File: src/rtl/zuse_muldiv_if.sv
// Command/operand/result bundle between the FPU host control FSM (master)
// and the zuse_muldiv datapath (slave).
interface zuse_muldiv_if #(
   parameter int MANT_W = 15,
   parameter int EXP_W  = 7
);
   logic              mul;
   logic              div;
   logic              reg1_s;
   logic [EXP_W-1:0]  reg1_e;
   logic [MANT_W-1:0] reg1_m;
   logic              reg2_s;
   logic [EXP_W-1:0]  reg2_e;
   logic [MANT_W-1:0] reg2_m;
   logic              res_s;
   logic [EXP_W-1:0]  res_e;
   logic [MANT_W-1:0] res_m;
   logic              zero_flag;
   logic              overflow_flag;
   logic              underflow_flag;
   logic              idle;

   modport master (
      output mul, div, reg1_s, reg1_e, reg1_m, reg2_s, reg2_e, reg2_m,
      input  res_s, res_e, res_m, zero_flag, overflow_flag, underflow_flag, idle
   );

   modport slave (
      input  mul, div, reg1_s, reg1_e, reg1_m, reg2_s, reg2_e, reg2_m,
      output res_s, res_e, res_m, zero_flag, overflow_flag, underflow_flag, idle
   );
endinterface

File: src/rtl/zuse_muldiv.sv
// Sequential multiply/divide for the 1/7/15 Zuse-style float format:
// shift-add multiply and restoring divide, one mantissa bit per clock.
module zuse_muldiv #(
   parameter int MANT_W = 15,
   parameter int EXP_W  = 7
) (
   input logic          clk,
   input logic          rst_n,
   zuse_muldiv_if.slave bus
);
   localparam int SIG_W  = MANT_W + 1;
   localparam int PROD_W = 2 * SIG_W;
   localparam int Q_W    = SIG_W + 1;
   localparam int XE_W   = EXP_W + 2;
   localparam int CNT_W  = $clog2(Q_W);

   localparam logic [EXP_W-1:0]        EXP_ZERO = {1'b1, {(EXP_W-1){1'b0}}};
   localparam logic [EXP_W-1:0]        EXP_INF  = {1'b0, {(EXP_W-1){1'b1}}};
   localparam logic signed [XE_W-1:0]  EXP_MAX  = XE_W'((2 ** (EXP_W-1)) - 2);
   localparam logic signed [XE_W-1:0]  EXP_MIN  = XE_W'(1 - (2 ** (EXP_W-1)));
   localparam logic [CNT_W-1:0]        MUL_LAST = CNT_W'(SIG_W - 1);
   localparam logic [CNT_W-1:0]        DIV_LAST = CNT_W'(SIG_W);

   typedef enum logic [1:0] {
      S_IDLE  = 2'd0,
      S_CHECK = 2'd1,
      S_ITER  = 2'd2,
      S_NORM  = 2'd3
   } state_t;

   state_t                   r_state, w_state_nxt;
   logic                     r_op_div, w_op_div_nxt;
   logic                     r_sign, w_sign_nxt;
   logic [EXP_W-1:0]         r_ea, w_ea_nxt, r_eb, w_eb_nxt;
   logic [SIG_W-1:0]         r_ma, w_ma_nxt, r_mb, w_mb_nxt;
   logic [CNT_W-1:0]         r_cnt, w_cnt_nxt;
   logic signed [XE_W-1:0]   r_exp, w_exp_nxt;
   logic [PROD_W-1:0]        r_prod, w_prod_nxt;
   logic [Q_W-1:0]           r_rem, w_rem_nxt, r_q, w_q_nxt;
   logic                     r_res_s, w_res_s_nxt;
   logic [EXP_W-1:0]         r_res_e, w_res_e_nxt;
   logic [MANT_W-1:0]        r_res_m, w_res_m_nxt;
   logic                     r_zero, w_zero_nxt, r_ovf, w_ovf_nxt, r_unf, w_unf_nxt;
   logic                     r_idle, w_idle_nxt;

   logic                     w_za, w_zb, w_ia, w_ib;
   logic                     w_undef, w_tozero, w_toinf;
   logic signed [XE_W-1:0]   w_xea, w_xeb, w_exp_ck, w_fexp;
   logic [SIG_W:0]           w_madd;
   logic [PROD_W-1:0]        w_mshift;
   logic                     w_dge;
   logic [SIG_W-1:0]         w_dsub;
   logic [Q_W-1:0]           w_drem;
   logic                     w_mul_hi, w_div_hi;
   logic [MANT_W-1:0]        w_frac;

   // Operand classification and exponent combination for the CHECK state.
   assign w_za     = (r_ea == EXP_ZERO);
   assign w_zb     = (r_eb == EXP_ZERO);
   assign w_ia     = (r_ea == EXP_INF);
   assign w_ib     = (r_eb == EXP_INF);
   assign w_undef  = r_op_div ? ((w_za & w_zb) | (w_ia & w_ib)) : ((w_za & w_ib) | (w_ia & w_zb));
   assign w_tozero = r_op_div ? (w_za | w_ib) : (w_za | w_zb);
   assign w_toinf  = r_op_div ? (w_ia | w_zb) : (w_ia | w_ib);
   assign w_xea    = {{2{r_ea[EXP_W-1]}}, r_ea};
   assign w_xeb    = {{2{r_eb[EXP_W-1]}}, r_eb};
   assign w_exp_ck = r_op_div ? (w_xea - w_xeb) : (w_xea + w_xeb);

   // One shift-add step: add multiplicand into the upper half, then shift right.
   assign w_madd   = r_prod[0] ? ({1'b0, r_prod[PROD_W-1:SIG_W]} + {1'b0, r_ma})
                               : {1'b0, r_prod[PROD_W-1:SIG_W]};
   assign w_mshift = {w_madd, r_prod[SIG_W-1:1]};

   // Restoring step; the remainder stays below twice the divisor.
   assign w_dge  = (r_rem >= {1'b0, r_mb});
   assign w_dsub = r_rem[SIG_W-1:0] - r_mb;
   assign w_drem = w_dge ? {w_dsub, 1'b0} : {r_rem[Q_W-2:0], 1'b0};

   // Normalisation: at most one position of adjustment for either op.
   assign w_mul_hi = r_prod[PROD_W-1];
   assign w_div_hi = r_q[Q_W-1];
   assign w_fexp   = r_op_div ? (r_exp - {{(XE_W-1){1'b0}}, ~w_div_hi})
                              : (r_exp + {{(XE_W-1){1'b0}}, w_mul_hi});
   assign w_frac   = r_op_div ? (w_div_hi ? r_q[Q_W-2:1] : r_q[Q_W-3:0])
                              : (w_mul_hi ? r_prod[PROD_W-2 -: MANT_W] : r_prod[PROD_W-3 -: MANT_W]);

   // Next-state and next-datapath logic.
   always_comb begin
      w_state_nxt  = r_state;
      w_op_div_nxt = r_op_div;
      w_sign_nxt   = r_sign;
      w_ea_nxt     = r_ea;
      w_eb_nxt     = r_eb;
      w_ma_nxt     = r_ma;
      w_mb_nxt     = r_mb;
      w_cnt_nxt    = r_cnt;
      w_exp_nxt    = r_exp;
      w_prod_nxt   = r_prod;
      w_rem_nxt    = r_rem;
      w_q_nxt      = r_q;
      w_res_s_nxt  = r_res_s;
      w_res_e_nxt  = r_res_e;
      w_res_m_nxt  = r_res_m;
      w_zero_nxt   = r_zero;
      w_ovf_nxt    = r_ovf;
      w_unf_nxt    = r_unf;
      w_idle_nxt   = r_idle;
      case (r_state)
         S_IDLE: begin
            if (bus.mul || bus.div) begin
               w_op_div_nxt = ~bus.mul;
               w_sign_nxt   = bus.reg1_s ^ bus.reg2_s;
               w_ea_nxt     = bus.reg1_e;
               w_eb_nxt     = bus.reg2_e;
               w_ma_nxt     = {1'b1, bus.reg1_m};
               w_mb_nxt     = {1'b1, bus.reg2_m};
               w_cnt_nxt    = {CNT_W{1'b0}};
               w_idle_nxt   = 1'b0;
               w_state_nxt  = S_CHECK;
            end else begin
               w_state_nxt  = S_IDLE;
            end
         end
         S_CHECK: begin
            if (w_undef || w_tozero) begin
               w_res_s_nxt = 1'b0;
               w_res_e_nxt = EXP_ZERO;
               w_res_m_nxt = {MANT_W{1'b0}};
               w_zero_nxt  = 1'b1;
               w_ovf_nxt   = w_undef;
               w_unf_nxt   = 1'b0;
               w_idle_nxt  = 1'b1;
               w_state_nxt = S_IDLE;
            end else if (w_toinf) begin
               w_res_s_nxt = r_sign;
               w_res_e_nxt = EXP_INF;
               w_res_m_nxt = {MANT_W{1'b0}};
               w_zero_nxt  = 1'b0;
               w_ovf_nxt   = 1'b1;
               w_unf_nxt   = 1'b0;
               w_idle_nxt  = 1'b1;
               w_state_nxt = S_IDLE;
            end else begin
               w_exp_nxt   = w_exp_ck;
               w_prod_nxt  = {{SIG_W{1'b0}}, r_mb};
               w_rem_nxt   = {1'b0, r_ma};
               w_q_nxt     = {Q_W{1'b0}};
               w_state_nxt = S_ITER;
            end
         end
         S_ITER: begin
            w_cnt_nxt = r_cnt + CNT_W'(1);
            if (r_op_div) begin
               w_rem_nxt   = w_drem;
               w_q_nxt     = {r_q[Q_W-2:0], w_dge};
               w_state_nxt = (r_cnt == DIV_LAST) ? S_NORM : S_ITER;
            end else begin
               w_prod_nxt  = w_mshift;
               w_state_nxt = (r_cnt == MUL_LAST) ? S_NORM : S_ITER;
            end
         end
         S_NORM: begin
            w_idle_nxt  = 1'b1;
            w_state_nxt = S_IDLE;
            if (w_fexp > EXP_MAX) begin
               w_res_s_nxt = r_sign;
               w_res_e_nxt = EXP_INF;
               w_res_m_nxt = {MANT_W{1'b0}};
               w_zero_nxt  = 1'b0;
               w_ovf_nxt   = 1'b1;
               w_unf_nxt   = 1'b0;
            end else if (w_fexp < EXP_MIN) begin
               w_res_s_nxt = 1'b0;
               w_res_e_nxt = EXP_ZERO;
               w_res_m_nxt = {MANT_W{1'b0}};
               w_zero_nxt  = 1'b1;
               w_ovf_nxt   = 1'b0;
               w_unf_nxt   = 1'b1;
            end else begin
               w_res_s_nxt = r_sign;
               w_res_e_nxt = w_fexp[EXP_W-1:0];
               w_res_m_nxt = w_frac;
               w_zero_nxt  = 1'b0;
               w_ovf_nxt   = 1'b0;
               w_unf_nxt   = 1'b0;
            end
         end
         default: begin
            w_idle_nxt  = 1'b1;
            w_state_nxt = S_IDLE;
         end
      endcase
   end

   // State and datapath registers; reset aborts any operation in flight.
   always_ff @(posedge clk or negedge rst_n) begin
      if (!rst_n) begin
         r_state  <= S_IDLE;
         r_op_div <= 1'b0;
         r_sign   <= 1'b0;
         r_ea     <= {EXP_W{1'b0}};
         r_eb     <= {EXP_W{1'b0}};
         r_ma     <= {SIG_W{1'b0}};
         r_mb     <= {SIG_W{1'b0}};
         r_cnt    <= {CNT_W{1'b0}};
         r_exp    <= {XE_W{1'b0}};
         r_prod   <= {PROD_W{1'b0}};
         r_rem    <= {Q_W{1'b0}};
         r_q      <= {Q_W{1'b0}};
         r_res_s  <= 1'b0;
         r_res_e  <= {EXP_W{1'b0}};
         r_res_m  <= {MANT_W{1'b0}};
         r_zero   <= 1'b0;
         r_ovf    <= 1'b0;
         r_unf    <= 1'b0;
         r_idle   <= 1'b1;
      end else begin
         r_state  <= w_state_nxt;
         r_op_div <= w_op_div_nxt;
         r_sign   <= w_sign_nxt;
         r_ea     <= w_ea_nxt;
         r_eb     <= w_eb_nxt;
         r_ma     <= w_ma_nxt;
         r_mb     <= w_mb_nxt;
         r_cnt    <= w_cnt_nxt;
         r_exp    <= w_exp_nxt;
         r_prod   <= w_prod_nxt;
         r_rem    <= w_rem_nxt;
         r_q      <= w_q_nxt;
         r_res_s  <= w_res_s_nxt;
         r_res_e  <= w_res_e_nxt;
         r_res_m  <= w_res_m_nxt;
         r_zero   <= w_zero_nxt;
         r_ovf    <= w_ovf_nxt;
         r_unf    <= w_unf_nxt;
         r_idle   <= w_idle_nxt;
      end
   end

   assign bus.res_s          = r_res_s;
   assign bus.res_e          = r_res_e;
   assign bus.res_m          = r_res_m;
   assign bus.zero_flag      = r_zero;
   assign bus.overflow_flag  = r_ovf;
   assign bus.underflow_flag = r_unf;
   assign bus.idle           = r_idle;
endmodule

File: src/flat_wrapper.sv
// flat-port wrapper written by rule: the top's interface ports become plain ports
module zuse_muldiv_flat 
#(
   parameter int MANT_W = 15,
   parameter int EXP_W  = 7
)
  (clk, rst_n, bus_mul, bus_div, bus_reg1_s, bus_reg1_e, bus_reg1_m, bus_reg2_s, bus_reg2_e, bus_reg2_m, bus_res_s, bus_res_e, bus_res_m, bus_zero_flag, bus_overflow_flag, bus_underflow_flag, bus_idle);
  zuse_muldiv_if #(.MANT_W(MANT_W), .EXP_W(EXP_W)) bus_i ();
  input logic clk;
  input logic rst_n;
  input wire logic [$bits(bus_i.mul)-1:0] bus_mul;
  input wire logic [$bits(bus_i.div)-1:0] bus_div;
  input wire logic [$bits(bus_i.reg1_s)-1:0] bus_reg1_s;
  input wire logic [$bits(bus_i.reg1_e)-1:0] bus_reg1_e;
  input wire logic [$bits(bus_i.reg1_m)-1:0] bus_reg1_m;
  input wire logic [$bits(bus_i.reg2_s)-1:0] bus_reg2_s;
  input wire logic [$bits(bus_i.reg2_e)-1:0] bus_reg2_e;
  input wire logic [$bits(bus_i.reg2_m)-1:0] bus_reg2_m;
  output wire logic [$bits(bus_i.res_s)-1:0] bus_res_s;
  output wire logic [$bits(bus_i.res_e)-1:0] bus_res_e;
  output wire logic [$bits(bus_i.res_m)-1:0] bus_res_m;
  output wire logic [$bits(bus_i.zero_flag)-1:0] bus_zero_flag;
  output wire logic [$bits(bus_i.overflow_flag)-1:0] bus_overflow_flag;
  output wire logic [$bits(bus_i.underflow_flag)-1:0] bus_underflow_flag;
  output wire logic [$bits(bus_i.idle)-1:0] bus_idle;
  assign bus_i.mul = bus_mul;
  assign bus_i.div = bus_div;
  assign bus_i.reg1_s = bus_reg1_s;
  assign bus_i.reg1_e = bus_reg1_e;
  assign bus_i.reg1_m = bus_reg1_m;
  assign bus_i.reg2_s = bus_reg2_s;
  assign bus_i.reg2_e = bus_reg2_e;
  assign bus_i.reg2_m = bus_reg2_m;
  assign bus_res_s = bus_i.res_s;
  assign bus_res_e = bus_i.res_e;
  assign bus_res_m = bus_i.res_m;
  assign bus_zero_flag = bus_i.zero_flag;
  assign bus_overflow_flag = bus_i.overflow_flag;
  assign bus_underflow_flag = bus_i.underflow_flag;
  assign bus_idle = bus_i.idle;
  zuse_muldiv #(.MANT_W(MANT_W), .EXP_W(EXP_W)) u_core (.clk(clk), .rst_n(rst_n), .bus(bus_i));
endmodule
File: config.mk
export PLATFORM = ihp-sg13g2
export DESIGN_NAME = zuse_muldiv_flat
export DESIGN_NICKNAME = d
export VERILOG_FILES = /design/src/rtl/zuse_muldiv_if.sv /design/src/rtl/zuse_muldiv.sv /design/src/flat_wrapper.sv
export SDC_FILE = /design/constraint.sdc
export NUM_CORES = 1
export LEC_CHECK = 0
export ABC_CLOCK_PERIOD_IN_PS = 2750
export BUFFER_PORTS_ARGS = -buffer_cell sg13g2_buf_2
export CAP_MARGIN = 20
export CORE_ASPECT_RATIO = 1.4
export CORE_UTILIZATION = 60
export DETAILED_ROUTE_END_ITERATION = 10
export PLACE_DENSITY = 0.81
export SETUP_SLACK_MARGIN = 0.4
export SLEW_MARGIN = 15
export SYNTH_ARGS = -nofsm -noshare
export SYNTH_HDL_FRONTEND = slang
export SYNTH_SLANG_ARGS = --single-unit
File: constraint.sdc
create_clock -name clk -period 2.75 [get_ports clk]
set_input_delay 0.55 -clock clk [delete_from_list [all_inputs] [get_ports clk]]
set_output_delay 0.55 -clock clk [all_outputs]
set_load 0.05 [all_outputs]
After elaboration in Yosys (flattened, before gate mapping)
Index checks and enable logic that the tools add are counted.
{ "totals": {"reg_bits": 157, "input_bits": 50} }
{ "classes": {"n_addsub": 7, "order_cmp": 3, "n_eq_ne": 15, "muxes": 60, "bitwise": 15, "n_reduce_logical": 14} }
{ "ops": {"columns": ["op", "n"], "rows": [
  ["two-way mux 17 bit", 8],
  ["two-way mux 15 bit", 7],
  ["two-way mux 32 bit", 3],
  ["one-hot mux 17 bit (2 select lines)", 2],
  ["one-hot mux 32 bit (2 select lines)", 1],
  ["one-hot mux 15 bit (2 select lines)", 1],
  ["two-way mux 7 bit", 4],
  ["two-way mux 1 bit", 20],
  ["two-way mux 9 bit", 2],
  ["adder 16 x 16 -> 17 bit", 1],
  [">= comparator 17 x 16 -> 1 bit", 1],
  ["subtractor 16 bit", 1],
  ["== test 7 x 6 -> 1 bit, second input constant", 2],
  ["== test 7 bit, second input constant", 2],
  ["one-hot mux 7 bit (2 select lines)", 1],
  ["one-hot mux 5 bit (2 select lines)", 1],
  ["adder 9 x 1 -> 9 bit", 1],
  ["greater-than comparator 9 x 7 -> 1 bit, second input constant", 1],
  ["less-than comparator 9 x 7 -> 1 bit, second input constant", 1],
  ["subtractor 9 x 1 -> 9 bit", 1],
  ["adder 7 x 7 -> 8 bit", 1],
  ["one-hot mux 1 bit (2 select lines)", 4],
  ["one-hot mux 2 bit (4 select lines)", 1],
  ["AND reduction 4 bit", 2],
  ["other kinds (22)", 45]
]} }

Depth between registers and ports, before layout
Gate-level depths: netlist of run 1.
{ "depth": {"depth_word": 7, "ltp_mapped": 16, "mapped_depth_nobuf": 11} }

Worst setup path before layout of run 1
No wires, ideal clock.
{ "synth_timing": {"kind": "reg-to-reg", "startpoint": "reg u_core.r_mb[1]", "endpoint": "reg u_core.r_rem[14]", "setup_ns": 0.139, "t_arrival_ns": 1.667, "path_slack_ns": 0.944, "path_stages_with_launch": 16, "n_path_buf": 4, "cell_sequence": "dfrbpq_1 -> nand2b_2 -> a21oi_2 -> o21ai_1 -> a21o_1 -> buf_4 -> nor3_2 -> a221oi_1 -> buf_4 -> o21ai_1 -> and4_1 -> buf_8 -> buf_16 -> nand3_1 -> xnor2_1 -> a221oi_1"} }
{ "synth_between": {"elab_chain_cells": 4, "elab_cells_between_ends": 5, "classes_between": "add/sub: 1; order compare: 1; mux: 3"} }
{ "synth_lines": {"columns": ["element", "line_no", "source"], "rows": [
  ["from (decl)", "zuse_muldiv.sv:35", "logic [SIG_W-1:0] r_ma, w_ma_nxt, r_mb, w_mb_nxt;"],
  ["from (signal assigned)", "zuse_muldiv.sv:204", "r_mb <= {SIG_W{1'b0}};"],
  ["from (signal assigned)", "zuse_muldiv.sv:224", "r_mb <= w_mb_nxt;"],
  ["subtractor 16 bit or >= comparator 17 x 16 -> 1 bit (tied branches)", "zuse_muldiv.sv:76, zuse_muldiv.sv:75", null],
  ["two-way mux 17 bit *", "zuse_muldiv.sv:77", "assign w_drem = w_dge ? {w_dsub, 1'b0} : {r_rem[Q_W-2:0], 1'b0};"],
  ["two-way mux 17 bit *", "zuse_muldiv.sv:153", "if (r_op_div) begin"],
  ["one-hot mux 17 bit (2 select lines) *", "zuse_muldiv.sv:108", "case (r_state)"],
  ["to (signal assigned)", "zuse_muldiv.sv:208", "r_rem <= {Q_W{1'b0}};"],
  ["to (signal assigned)", "zuse_muldiv.sv:228", "r_rem <= w_rem_nxt;"],
  ["to (decl)", "zuse_muldiv.sv:39", "logic [Q_W-1:0] r_rem, w_rem_nxt, r_q, w_q_nxt;"]
]} }
Mark *: on every way between the ends. The rest lies on a longest branch, timed or not. The select of a mux whose other input is x is not followed.
A chain may end at the register's enable or synchronous reset.

Worst setup path in the final report of run 1
{ "layout_timing": {"startpoint": "reg u_core.r_mb[1]", "endpoint": "reg u_core.r_rem[1]"} }
{ "layout_between": {"elab_chain_cells": 4} }
{ "layout_lines": {"columns": ["element", "line_no", "source"], "rows": [
  [">= comparator 17 x 16 -> 1 bit", "zuse_muldiv.sv:75", "assign w_dge = (r_rem >= {1'b0, r_mb});"],
  ["two-way mux 17 bit", "zuse_muldiv.sv:77", null],
  ["two-way mux 17 bit", "zuse_muldiv.sv:153", null],
  ["one-hot mux 17 bit (2 select lines)", "zuse_muldiv.sv:108", null]
]} }
Every way passes these cells. The select of a mux whose other input is x is not followed.

==> results.ini, run 1 <==
[setup_path]
endpoint_kind=flop
r2r_end=u_core.r_rem[1]$_DFFE_PN0P_
start_kind=flop
critPathSlowestCell=and4_2
ff2ff_setup_slack_ns=0.56
path_max_fanout=8
r2r-start=u_core.r_mb[1]$_DFFE_PN0P_
cp.arrival_ns=2.41
ff2ff_path_depth=13
timing.critical_path.from=u_core.r_mb[1]$_DFFE_PN0P_
critPathRequiredTime_ns=2.97
crit_type=reg2reg
crit_path_frequent_cell=o21ai_1
slowest_delay_ns=0.27
cp_cell_sequence=nand2b_2, a21oi_2, o21ai_1, a21o_1, nor3_2, a221oi_1, buf_2, o21ai_1, and4_2, buf_1, nand3_1, xor2_1, o21ai_1

[cells_and_area]
drive_gt1_frac=0.125
fin_cells=1231
multiInputGateArea_um2=8140
regArea_um2=7590
antenna_cells=0
fin_util=0.680
syn_to_final_growth_pct=11.1
final_common_cell=dfrbpq_1
n_fill_cell=1327
final_cell_mix=dfrbpq_1, nand2_1, o21ai_1
fin_nets=1278

[global_route]
grt.overflow.total=0
grt_util_metal2=0.277
grt.total_usage=0.101
grt_first_pass_wirelength_mm=49.4
grt_max_degree=17
top_usage_layer=Metal2
antenna_found_initial=0
grt.metal4_usage=0.00461
first_global_vias=7673
metal3_usage=0.136

[placement]
place_congestion=0.499
dp.cells=1175
port_buffers=76
hpwl_mm=23.4

[sta]
grt_setup_unrepaired=false
post-route-period-util=0.796
setup_violations=0
skew_ns=0.0115
drv_fanout=1
fin_crit_ns=2.19
fmax_ghz=0.457
finalHoldViolations=0
slew_viol_final=0
slew_headroom=0.893
tns_ns=0
worst_pin_slew_ns=0.268

[logic_synthesis]
syn_inst=1113
yosys_warnings=1
syn_area_um2=17100
ys_seq_elements=155
ys_seq_area_frac=0.444
syn_nets=1163
synth_ff_type=dfrbpq_1
syn_avg_cell_area_um2=15.4
synthDistinctLibCells=40
synth_top_area_cell=dfrbpq_1
synthTopCellsByArea=dfrbpq_1, o21ai_1, nand2_1
yosysTopAreaCellShare=0.444

[clock_network]
cts_tree=done
clkTransAtPathRegs_ns=0.03
cts_buffers=49
cts_root_buf=buf_8
h-tree-depth=5
clock-sinks=155
clock_latency_ns=0.37
cts.path.max_buffers=3
holdBufCountCts=0

[routing]
post-route-drc-count=0
vias=7939
metal2_length_mm=17.0
post_drt_wl_per_cell_um=25.0
metal3_length_mm=11.9
first_pass_iters=4
drt_iter0_drc=654
wl_metal4_mm=1.94
ant_nets=0
wl_mm=30.8
via_per_inst=6.45

[min_path]
holdPathStages=2
hold_class=reg2reg
min_to=u_core.bus.res_m[3]$_DFFE_PN0P_
worstHoldStart=u_core.bus.res_m[3]$_DFFE_PN0P_

[pwr]
peakVddDrop_uv=13200
p_leak_nw=686
power.density_nw_per_um2=630

[run_status]
violations=fanout limit
status=complete, but fails checks

[die]
io_pins=77
die_w_um=178
dieHeight_um=235
dieArea_um2=41700
rows=52
core_um2=27900
taps=0
floorplan.initialDensity=0.612

[run]
maxCapViolations=0

[layout make-up]
cell class | count | area share
flip-flops and latches | 155 | 0.400
repair buffers | 173 | 0.0740
clock inverters | 5 | 0.00143
inverters | 59 | 0.0170
multi-input cells | 790 | 0.428
clock buffers | 49 | 0.0792
[power by group]
group          internal [mW]  switching (mW)
clock                   1.73           0.767
sequential              4.31           0.645
combinational           1.87            2.64
total                   7.91            4.05
[layer usage]
layer	vias up	part of all wire
Metal1	4126	-
Metal4	0	0.063
Metal3	272	0.39
Metal5	-	0
Metal2	3541	0.55
[stage by stage]
| stage | hold slack [ns] | power [mW] | setup slack (ns) | cell area [um^2] |
|---|---|---|---|---|
| global placement | 0.272 | 9.24 | 0.652 | 17400 |
| detailed placement | 0.276 | 9.39 | 0.529 | 17400 |
| global route | 0.297 | 12.6 | 0.400 | 19000 |
| floorplan | 0.262 | 8.66 | 0.944 | 17100 |
| CTS | 0.283 | 11.9 | 0.496 | 18900 |
| finish | 0.279 | 12.0 | 0.562 | 19000 |
[critical path, delay by kind of cell, from the launching register on]
family	cells	cell delay (ns)
compound gates	6	0.74
simple gates	4	0.66
buf+inv	2	0.31
flops	1	0.22
xor+xnor	1	0.13
[cell usage after synthesis, types with 2 or more instances]
master,count
nor3_1,20
o21ai_1,122
a22oi_1,31
or2_2,2
nand3b_1,4
nand2b_1,26
nor3_2,2
nor2b_1,11
buf_1,72
or3_1,3
nor2_1,59
and2_1,24
nand2_1,140
nand3_1,26
nor4_1,11
or4_1,2
buf_8,7
and4_1,7
xor2_1,22
nor2_2,3
and3_1,9
buf_2,16
or2_1,10
a21o_1,21
buf_4,13
xnor2_1,60
inv_1,58
dfrbpq_1,155
nor2b_2,2
nand4_1,10
a21oi_1,95
a21oi_2,4
a221oi_1,13
mux2_1,47
[logic make-up after synthesis]
| group | count (synthesis) | synth area share |
|---|---|---|
| AO/OA/AOI/OAI | 287 | 0.166 |
| flip-flops | 155 | 0.444 |
| buffers and inverters | 168 | 0.0813 |
| AND/OR/NAND/NOR | 373 | 0.188 |
| XOR/XNOR | 82 | 0.0696 |
| multiplexers | 48 | 0.0510 |
[flip-flops by register name (all words and copies together) (netlist names), 5 cells and up]
signal,flops
u_core.r_mb,16
u_core.r_q,17
u_core.r_cnt,5
u_core.r_prod,32
u_core.r_ea,7
u_core.r_rem,17
u_core.r_eb,7
u_core.bus.res_m,15
u_core.r_ma,15
u_core.r_exp,8
u_core.bus.res_e,7
[repair_timing]
item,CTS,global route
setup endpoints to repair,0,28
setup buffers,0,2
gates resized for setup,0,5
[how the worst max path moves through the flow]
stage | cells past startpoint | slack, ns | to
finish | 13 | 0.56 | u_core.r_rem[1]$_DFFE_PN0P_
global route | 12 | 0.40 | u_core.bus.res_m[13]$_DFFE_PN0P_
CTS | 12 | 0.50 | u_core.r_rem[1]$_DFFE_PN0P_
detailed placement | 12 | 0.53 | u_core.r_rem[5]$_DFFE_PN0P_
global placement | 12 | 0.65 | u_core.bus.res_m[12]$_DFFE_PN0P_
floorplan | 15 | 0.94 | u_core.r_rem[14]$_DFFE_PN0P_
Power figures use the tool's default switching activity.
==> inputs of run 2 (changes only) <==
--- a/config.mk
+++ b/config.mk
@@ -5,13 +5,14 @@
 export SDC_FILE = /design/constraint.sdc
 export NUM_CORES = 1
 export LEC_CHECK = 0
-export ABC_CLOCK_PERIOD_IN_PS = 2750
+export ABC_AREA = 1
+export ABC_CLOCK_PERIOD_IN_PS = 1800
 export BUFFER_PORTS_ARGS = -buffer_cell sg13g2_buf_2
 export CAP_MARGIN = 20
 export CORE_ASPECT_RATIO = 1.4
-export CORE_UTILIZATION = 60
+export CORE_UTILIZATION = 55
 export DETAILED_ROUTE_END_ITERATION = 10
-export PLACE_DENSITY = 0.81
+export PLACE_DENSITY = 0.78
 export SETUP_SLACK_MARGIN = 0.4
 export SLEW_MARGIN = 15
 export SYNTH_ARGS = -nofsm -noshare
==> constraint.sdc (replaced) <==
create_clock -name clk -period 1.8 [get_ports clk]
set_input_delay 0.36 -clock clk [delete_from_list [all_inputs] [get_ports clk]]
set_output_delay 0.36 -clock clk [all_outputs]
set_load 0.05 [all_outputs]
==> results.ini, run 2 <==
[routing]
drt_iter0_drc=1143
metal3_length_mm=16.8
wl_metal4_mm=7.16
first_pass_iters=5
ant_nets=0
wl_mm=47.3
post_drt_wl_per_cell_um=28.2
post-route-drc-count=0
vias=11100
metal2_length_mm=23.2
via_per_inst=6.63

[clock_network]
cts_buffers=49
clock_latency_ns=0.38
clock-sinks=155
h-tree-depth=5
cts_root_buf=buf_8
cts_tree=done
holdBufCountCts=0
cts.path.max_buffers=3
clkTransAtPathRegs_ns=0.03

[global_route]
grt.overflow.total=0
antenna_found_initial=0
grt.total_usage=0.123
grt_max_degree=17
grt_first_pass_wirelength_mm=62.9
first_global_vias=9397

[cells_and_area]
antenna_cells=0
largest_reg_flops=32
final_common_cell=buf_1
fin_nets=1722
fin_cells=1678
syn_to_final_growth_pct=37.6
final_cell_mix=buf_1, inv_1, dfrbpq_1
drive_gt1_frac=0.218
largestRegisters=u_core.r_prod x32, u_core.r_q x17, u_core.r_rem x17
largest-register=u_core.r_prod

[logic_synthesis]
synth_ff_type=dfrbpq_1
syn_avg_cell_area_um2=13.9
synth.top_cells.by_count=nand2_1, inv_1, dfrbpq_1, a21oi_1, o21ai_1
synth_top_area_cell=dfrbpq_1
syn_area_um2=16500
yosys_warnings=1
synthTopCellsByArea=dfrbpq_1, nand2_1, a21oi_1
yosysTopAreaCellShare=0.461
syn_inst=1183
ys_seq_area_frac=0.461
syn_nets=1233
ys_seq_elements=155
yosysMostFrequentCell=nand2_1
synthDistinctLibCells=33

[run]
maxCapViolations=0

[setup_path]
endpoint_kind=flop
start_kind=flop
crit_type=reg2reg
critPathRequiredTime_ns=2.03
ff2ff_setup_slack_ns=-0.55
cp.arrival_ns=2.58
path_max_fanout=3

[sta]
post-route-period-util=1.30
worst_pin_slew_ns=0.332
drv_fanout=1
slew_headroom=0.868
fin_hold_ws_ns=0.161
fin_crit_ns=2.35
fin_ws_ns=-0.547
slew_viol_final=0
fmax_ghz=0.426
skew_ns=0.0223
grt_setup_unrepaired=true
finalHoldViolations=0
setup_violations=69

[die]
dieArea_um2=43400
io_pins=77
rows=53
taps=0
floorplan.initialDensity=0.563
core_um2=29200
die_w_um=181
dieHeight_um=240

[run_status]
violations=fanout limit, setup timing
status=complete, but fails checks

[placement]
hpwl_mm=24.8
place_congestion=0.497
port_buffers=76
dp.cells=1387
place_ws_ns=-0.208

[min_path]
hold_class=in2reg

-- run 2: cell count changes in the layout (fill, tap and decap cells not counted), sizes merged, moves of 14 or more --
cell | previous run | this run
buf | 222 | 549
nor2 | 62 | 117
and2 | 24 | 3
a22oi | 31 | 12
xnor2 | 60 | 40
nand3 | 26 | 78
mux2 | 48 | 16
nor3 | 22 | 3
nand2 | 140 | 192
a21o | 22 | 8
a21oi | 99 | 142
inv | 64 | 171
-- run 2: area by class of cell --
class | instances | area, um^2
multi-input combinational | 803 | 7790
sequential | 155 | 7610
fill | 1057 | 6600
timing repair buffer | 497 | 4720
clock buffer | 52 | 1530
inverter | 166 | 962
clock inverter | 5 | 27.2
-- run 2: per-layer routing --
layer | vias to the layer above | GRT usage | part of all wire
Metal5 | - | 0 | 0.0029
Metal3 | 1013 | 0.155 | 0.36
Metal2 | 5117 | 0.346 | 0.49
Metal1 | 4974 | - | -
Metal4 | 25 | 0.0163 | 0.15
-- run 2: timing repair --
item	in CTS	in global routing
pin swaps	64	42
setup buffers	188	46
endpoints found under the setup margin	100	102
endpoints found under the hold margin	0	0
resized for setup	103	81
-- run 2: per-stage QoR --
step | instance area [um^2] | util | setup TNS, ns
CTS | 21900 | 0.751 | -6.08
floorplan | 16800 | - | -3.90
detailed placement | 18300 | 0.627 | -4.99
global placement | 18300 | 0.626 | -2.91
global route | 22600 | 0.774 | -34.70
finish | 22600 | 0.774 | -21.86
-- run 2: final timing paths --
kind | depth (start not counted) | startpoint | endpoint
hold reg to reg | 2 | u_core.bus.res_m[9]$_DFFE_PN0P_ | u_core.bus.res_m[9]$_DFFE_PN0P_
min in group asynchronous | 2 | rst_n | u_core.r_q[10]$_DFFE_PN0P_
hold / removal | 3 | bus_reg2_m[1] | u_core.r_mb[1]$_DFFE_PN0P_
setup reg to reg | 27 | u_core.r_prod[17]$_DFFE_PN0P_ | u_core.r_prod[17]$_DFFE_PN0P_
setup / recovery | 27 | u_core.r_prod[17]$_DFFE_PN0P_ | u_core.r_prod[17]$_DFFE_PN0P_
max in group asynchronous | 5 | rst_n | u_core.bus.res_m[0]$_DFFE_PN0P_
-- run 2: worst max-delay path: stages (launching register included) --
cell and delay, ns:
dfrbpq_2 0.21, nor2_2 0.08, o21ai_1 0.09, buf_2 0.09
nand2_2 0.04, buf_1 0.09, buf_1 0.08, buf_1 0.07
buf_1 0.06, buf_1 0.06, buf_1 0.07, buf_1 0.07
buf_1 0.06, buf_1 0.06, buf_1 0.06, buf_1 0.06
buf_1 0.06, buf_1 0.07, buf_1 0.08, buf_1 0.07
buf_1 0.08, buf_1 0.08, buf_1 0.07, buf_1 0.09
inv_2 0.04, o21ai_1 0.10, nand3_1 0.11, o21ai_1 0.09
-- run 2: kinds of logic (layout without fill, tap and decap cells) --
kind of cell / count (synthesis) / after routing / share of synthesized area
AO/OA/AOI/OAI: 298 / 298 / 0.172
XOR/XNOR: 51 / 51 / 0.0450
buffers and inverters: 225 / 720 / 0.0911
multiplexers: 16 / 16 / 0.0176
AND/OR/NAND/NOR: 438 / 438 / 0.213
flip-flops: 155 / 155 / 0.461
Power of run 2 is not shown: default switching activity piles up to over one toggle a cycle in this logic, so the estimate is an artifact.
==> inputs of run 3 (changes only) <==
--- a/config.mk
+++ b/config.mk
@@ -6,13 +6,13 @@
 export NUM_CORES = 1
 export LEC_CHECK = 0
 export ABC_AREA = 1
-export ABC_CLOCK_PERIOD_IN_PS = 1800
+export ABC_CLOCK_PERIOD_IN_PS = 2500
 export BUFFER_PORTS_ARGS = -buffer_cell sg13g2_buf_2
 export CAP_MARGIN = 20
 export CORE_ASPECT_RATIO = 1.4
-export CORE_UTILIZATION = 55
+export CORE_UTILIZATION = 60
 export DETAILED_ROUTE_END_ITERATION = 10
-export PLACE_DENSITY = 0.78
+export PLACE_DENSITY = 0.81
 export SETUP_SLACK_MARGIN = 0.4
 export SLEW_MARGIN = 15
 export SYNTH_ARGS = -nofsm -noshare
==> constraint.sdc (replaced) <==
create_clock -name clk -period 2.5 [get_ports clk]
set_input_delay 0.5 -clock clk [delete_from_list [all_inputs] [get_ports clk]]
set_output_delay 0.5 -clock clk [all_outputs]
set_load 0.05 [all_outputs]
==> results.ini, run 3 (same netlist as run 2, synthesis figures left out) <==
[die]
core_um2=26900
taps=0
dieHeight_um=231
rows=51
dieArea_um2=40400
io_pins=77
die_w_um=175
floorplan.initialDensity=0.611

[placement]
port_buffers=76
place_congestion=0.490
hpwl_mm=23.2

[cells_and_area]
largestRegisters=u_core.r_prod x32, u_core.r_q x17, u_core.r_rem x17
largest_reg_flops=32
drive_gt1_frac=0.159
largest-register=u_core.r_prod
final_common_cell=nand2_1
syn_to_final_growth_pct=21.0
final_cell_mix=nand2_1, buf_1, inv_1
antenna_cells=0
fin_nets=1499

[clock_network]
clock_latency_ns=0.37
clock-sinks=155
h-tree-depth=5
cts_buffers=49
cts_tree=done
holdBufCountCts=0
cts_root_buf=buf_8
cts.path.max_buffers=3
clkTransAtPathRegs_ns=0.03

[routing]
vias=8900
ant_nets=0
via_per_inst=6.13
post-route-drc-count=0
drt_iter0_drc=786
post_drt_wl_per_cell_um=23.3
wl_mm=33.8
first_pass_iters=4

[global_route]
antenna_found_initial=0
grt.overflow.total=0
first_global_vias=7966
grt.total_usage=0.106
grt_first_pass_wirelength_mm=50.8
grt_max_degree=17

[pwr]
power.density_nw_per_um2=727
comb_power_share=0.444
peakVddDrop_uv=12000
p_leak_nw=594
switchingPower_mw=5.21
seqPwrFrac=0.366
internal-power_mw=9.27
pwr-share-clk=0.191
swShare=0.360

[run_status]
status=complete, but fails checks
violations=fanout limit

[setup_path]
cp.arrival_ns=2.55
slowest_delay_ns=0.21
critPathSlowestCell=dfrbpq_2
start_kind=flop
crit_type=reg2reg
crit_path_frequent_cell=buf_1
critPathRequiredTime_ns=2.74
path_max_fanout=3
endpoint_kind=flop

[sta]
skew_ns=0.00665
grt_setup_unrepaired=true
worst_pin_slew_ns=0.408
slew_viol_final=0
fin_crit_ns=2.31
tns_ns=0
slew_headroom=0.837
setup_violations=0
fin_hold_ws_ns=0.291
finalHoldViolations=0
drv_fanout=1
post-route-period-util=0.922
fmax_ghz=0.434

[run]
maxCapViolations=0

[min_path]
hold_class=reg2reg

==> run 3: through the flow <==
step	instance area, um^2	total power, mW	cells	utilization	worst slack [ns]
floorplan	16500	9.33	1183	-	0.444
global placement	17300	10.3	1298	0.642	0.166
detailed placement	17300	10.5	1298	0.642	0.00739
CTS	19200	13.6	1400	0.715	0.377
global route	19900	15.3	1452	0.739	0.0679
finish	19900	14.5	1452	0.739	0.195
==> run 3: final timing paths <==
kind | slack (ns) | start | end | cells past startpoint
worst max register to register | 0.19 | u_core.r_mb[0]$_DFFE_PN0P_ | u_core.r_rem[3]$_DFFE_PN0P_ | 29
max in group asynchronous | 1.43 | rst_n | u_core.bus.res_e[6]$_DFFE_PN0P_ | 4
min in group asynchronous | 0.40 | rst_n | u_core.r_mb[8]$_DFFE_PN0P_ | 1
worst max-delay path | 0.19 | u_core.r_mb[0]$_DFFE_PN0P_ | u_core.r_rem[3]$_DFFE_PN0P_ | 29
worst min register to register | 0.29 | u_core.r_rem[16]$_DFFE_PN0P_ | u_core.r_rem[16]$_DFFE_PN0P_ | 2
worst min-delay path | 0.29 | u_core.r_rem[16]$_DFFE_PN0P_ | u_core.r_rem[16]$_DFFE_PN0P_ | 2
==> run 3: final cells by class <==
cell class,count,area [um^2]
clock buffer,49,1500
sequential,155,7610
multi-input combinational,803,7490
fill,1162,7030
clock inverter,5,27.2
inverter,166,938
timing repair buffer,274,2330
==> run 3: power by group through the flow <==
stage / combinational, mW / clock, mW / sequential, mW
2_1_floorplan: 4.03 / 0 / 5.30
3_3_place_gp: 5.05 / 0 / 5.25
3_5_place_dp: 5.21 / 0 / 5.28
4_1_cts: 5.60 / 2.76 / 5.27
5_1_grt: 7.08 / 2.88 / 5.38
6_report: 6.42 / 2.76 / 5.29
==> run 3: worst max-delay path, delay by kind of cell (launching register included) <==
family / cells / cell delay [ns]
AO/OA/AOI/OAI: 2 / 0.18
XOR/XNOR: 1 / 0.10
buffers and inverters: 23 / 1.51
flip-flops: 1 / 0.21
AND/OR/NAND/NOR: 3 / 0.18
==> run 3: per-layer routing <==
layer,part of all wire,global-route usage,vias to the layer above,routed length [um]
Metal1,-,-,4532,-
Metal2,0.54,0.291,3942,18400
Metal3,0.38,0.143,418,12700
Metal4,0.080,0.00694,8,2710
Metal5,0.00074,0,-,25
==> run 3: repair_timing <==
action / 4_1_cts / 5_1_grt
gates resized for setup: 30 / 69
endpoints found under the setup margin: 63 / 92
pin swaps: 7 / 43
hold endpoints to repair: 0 / 0
setup buffers: 48 / 52
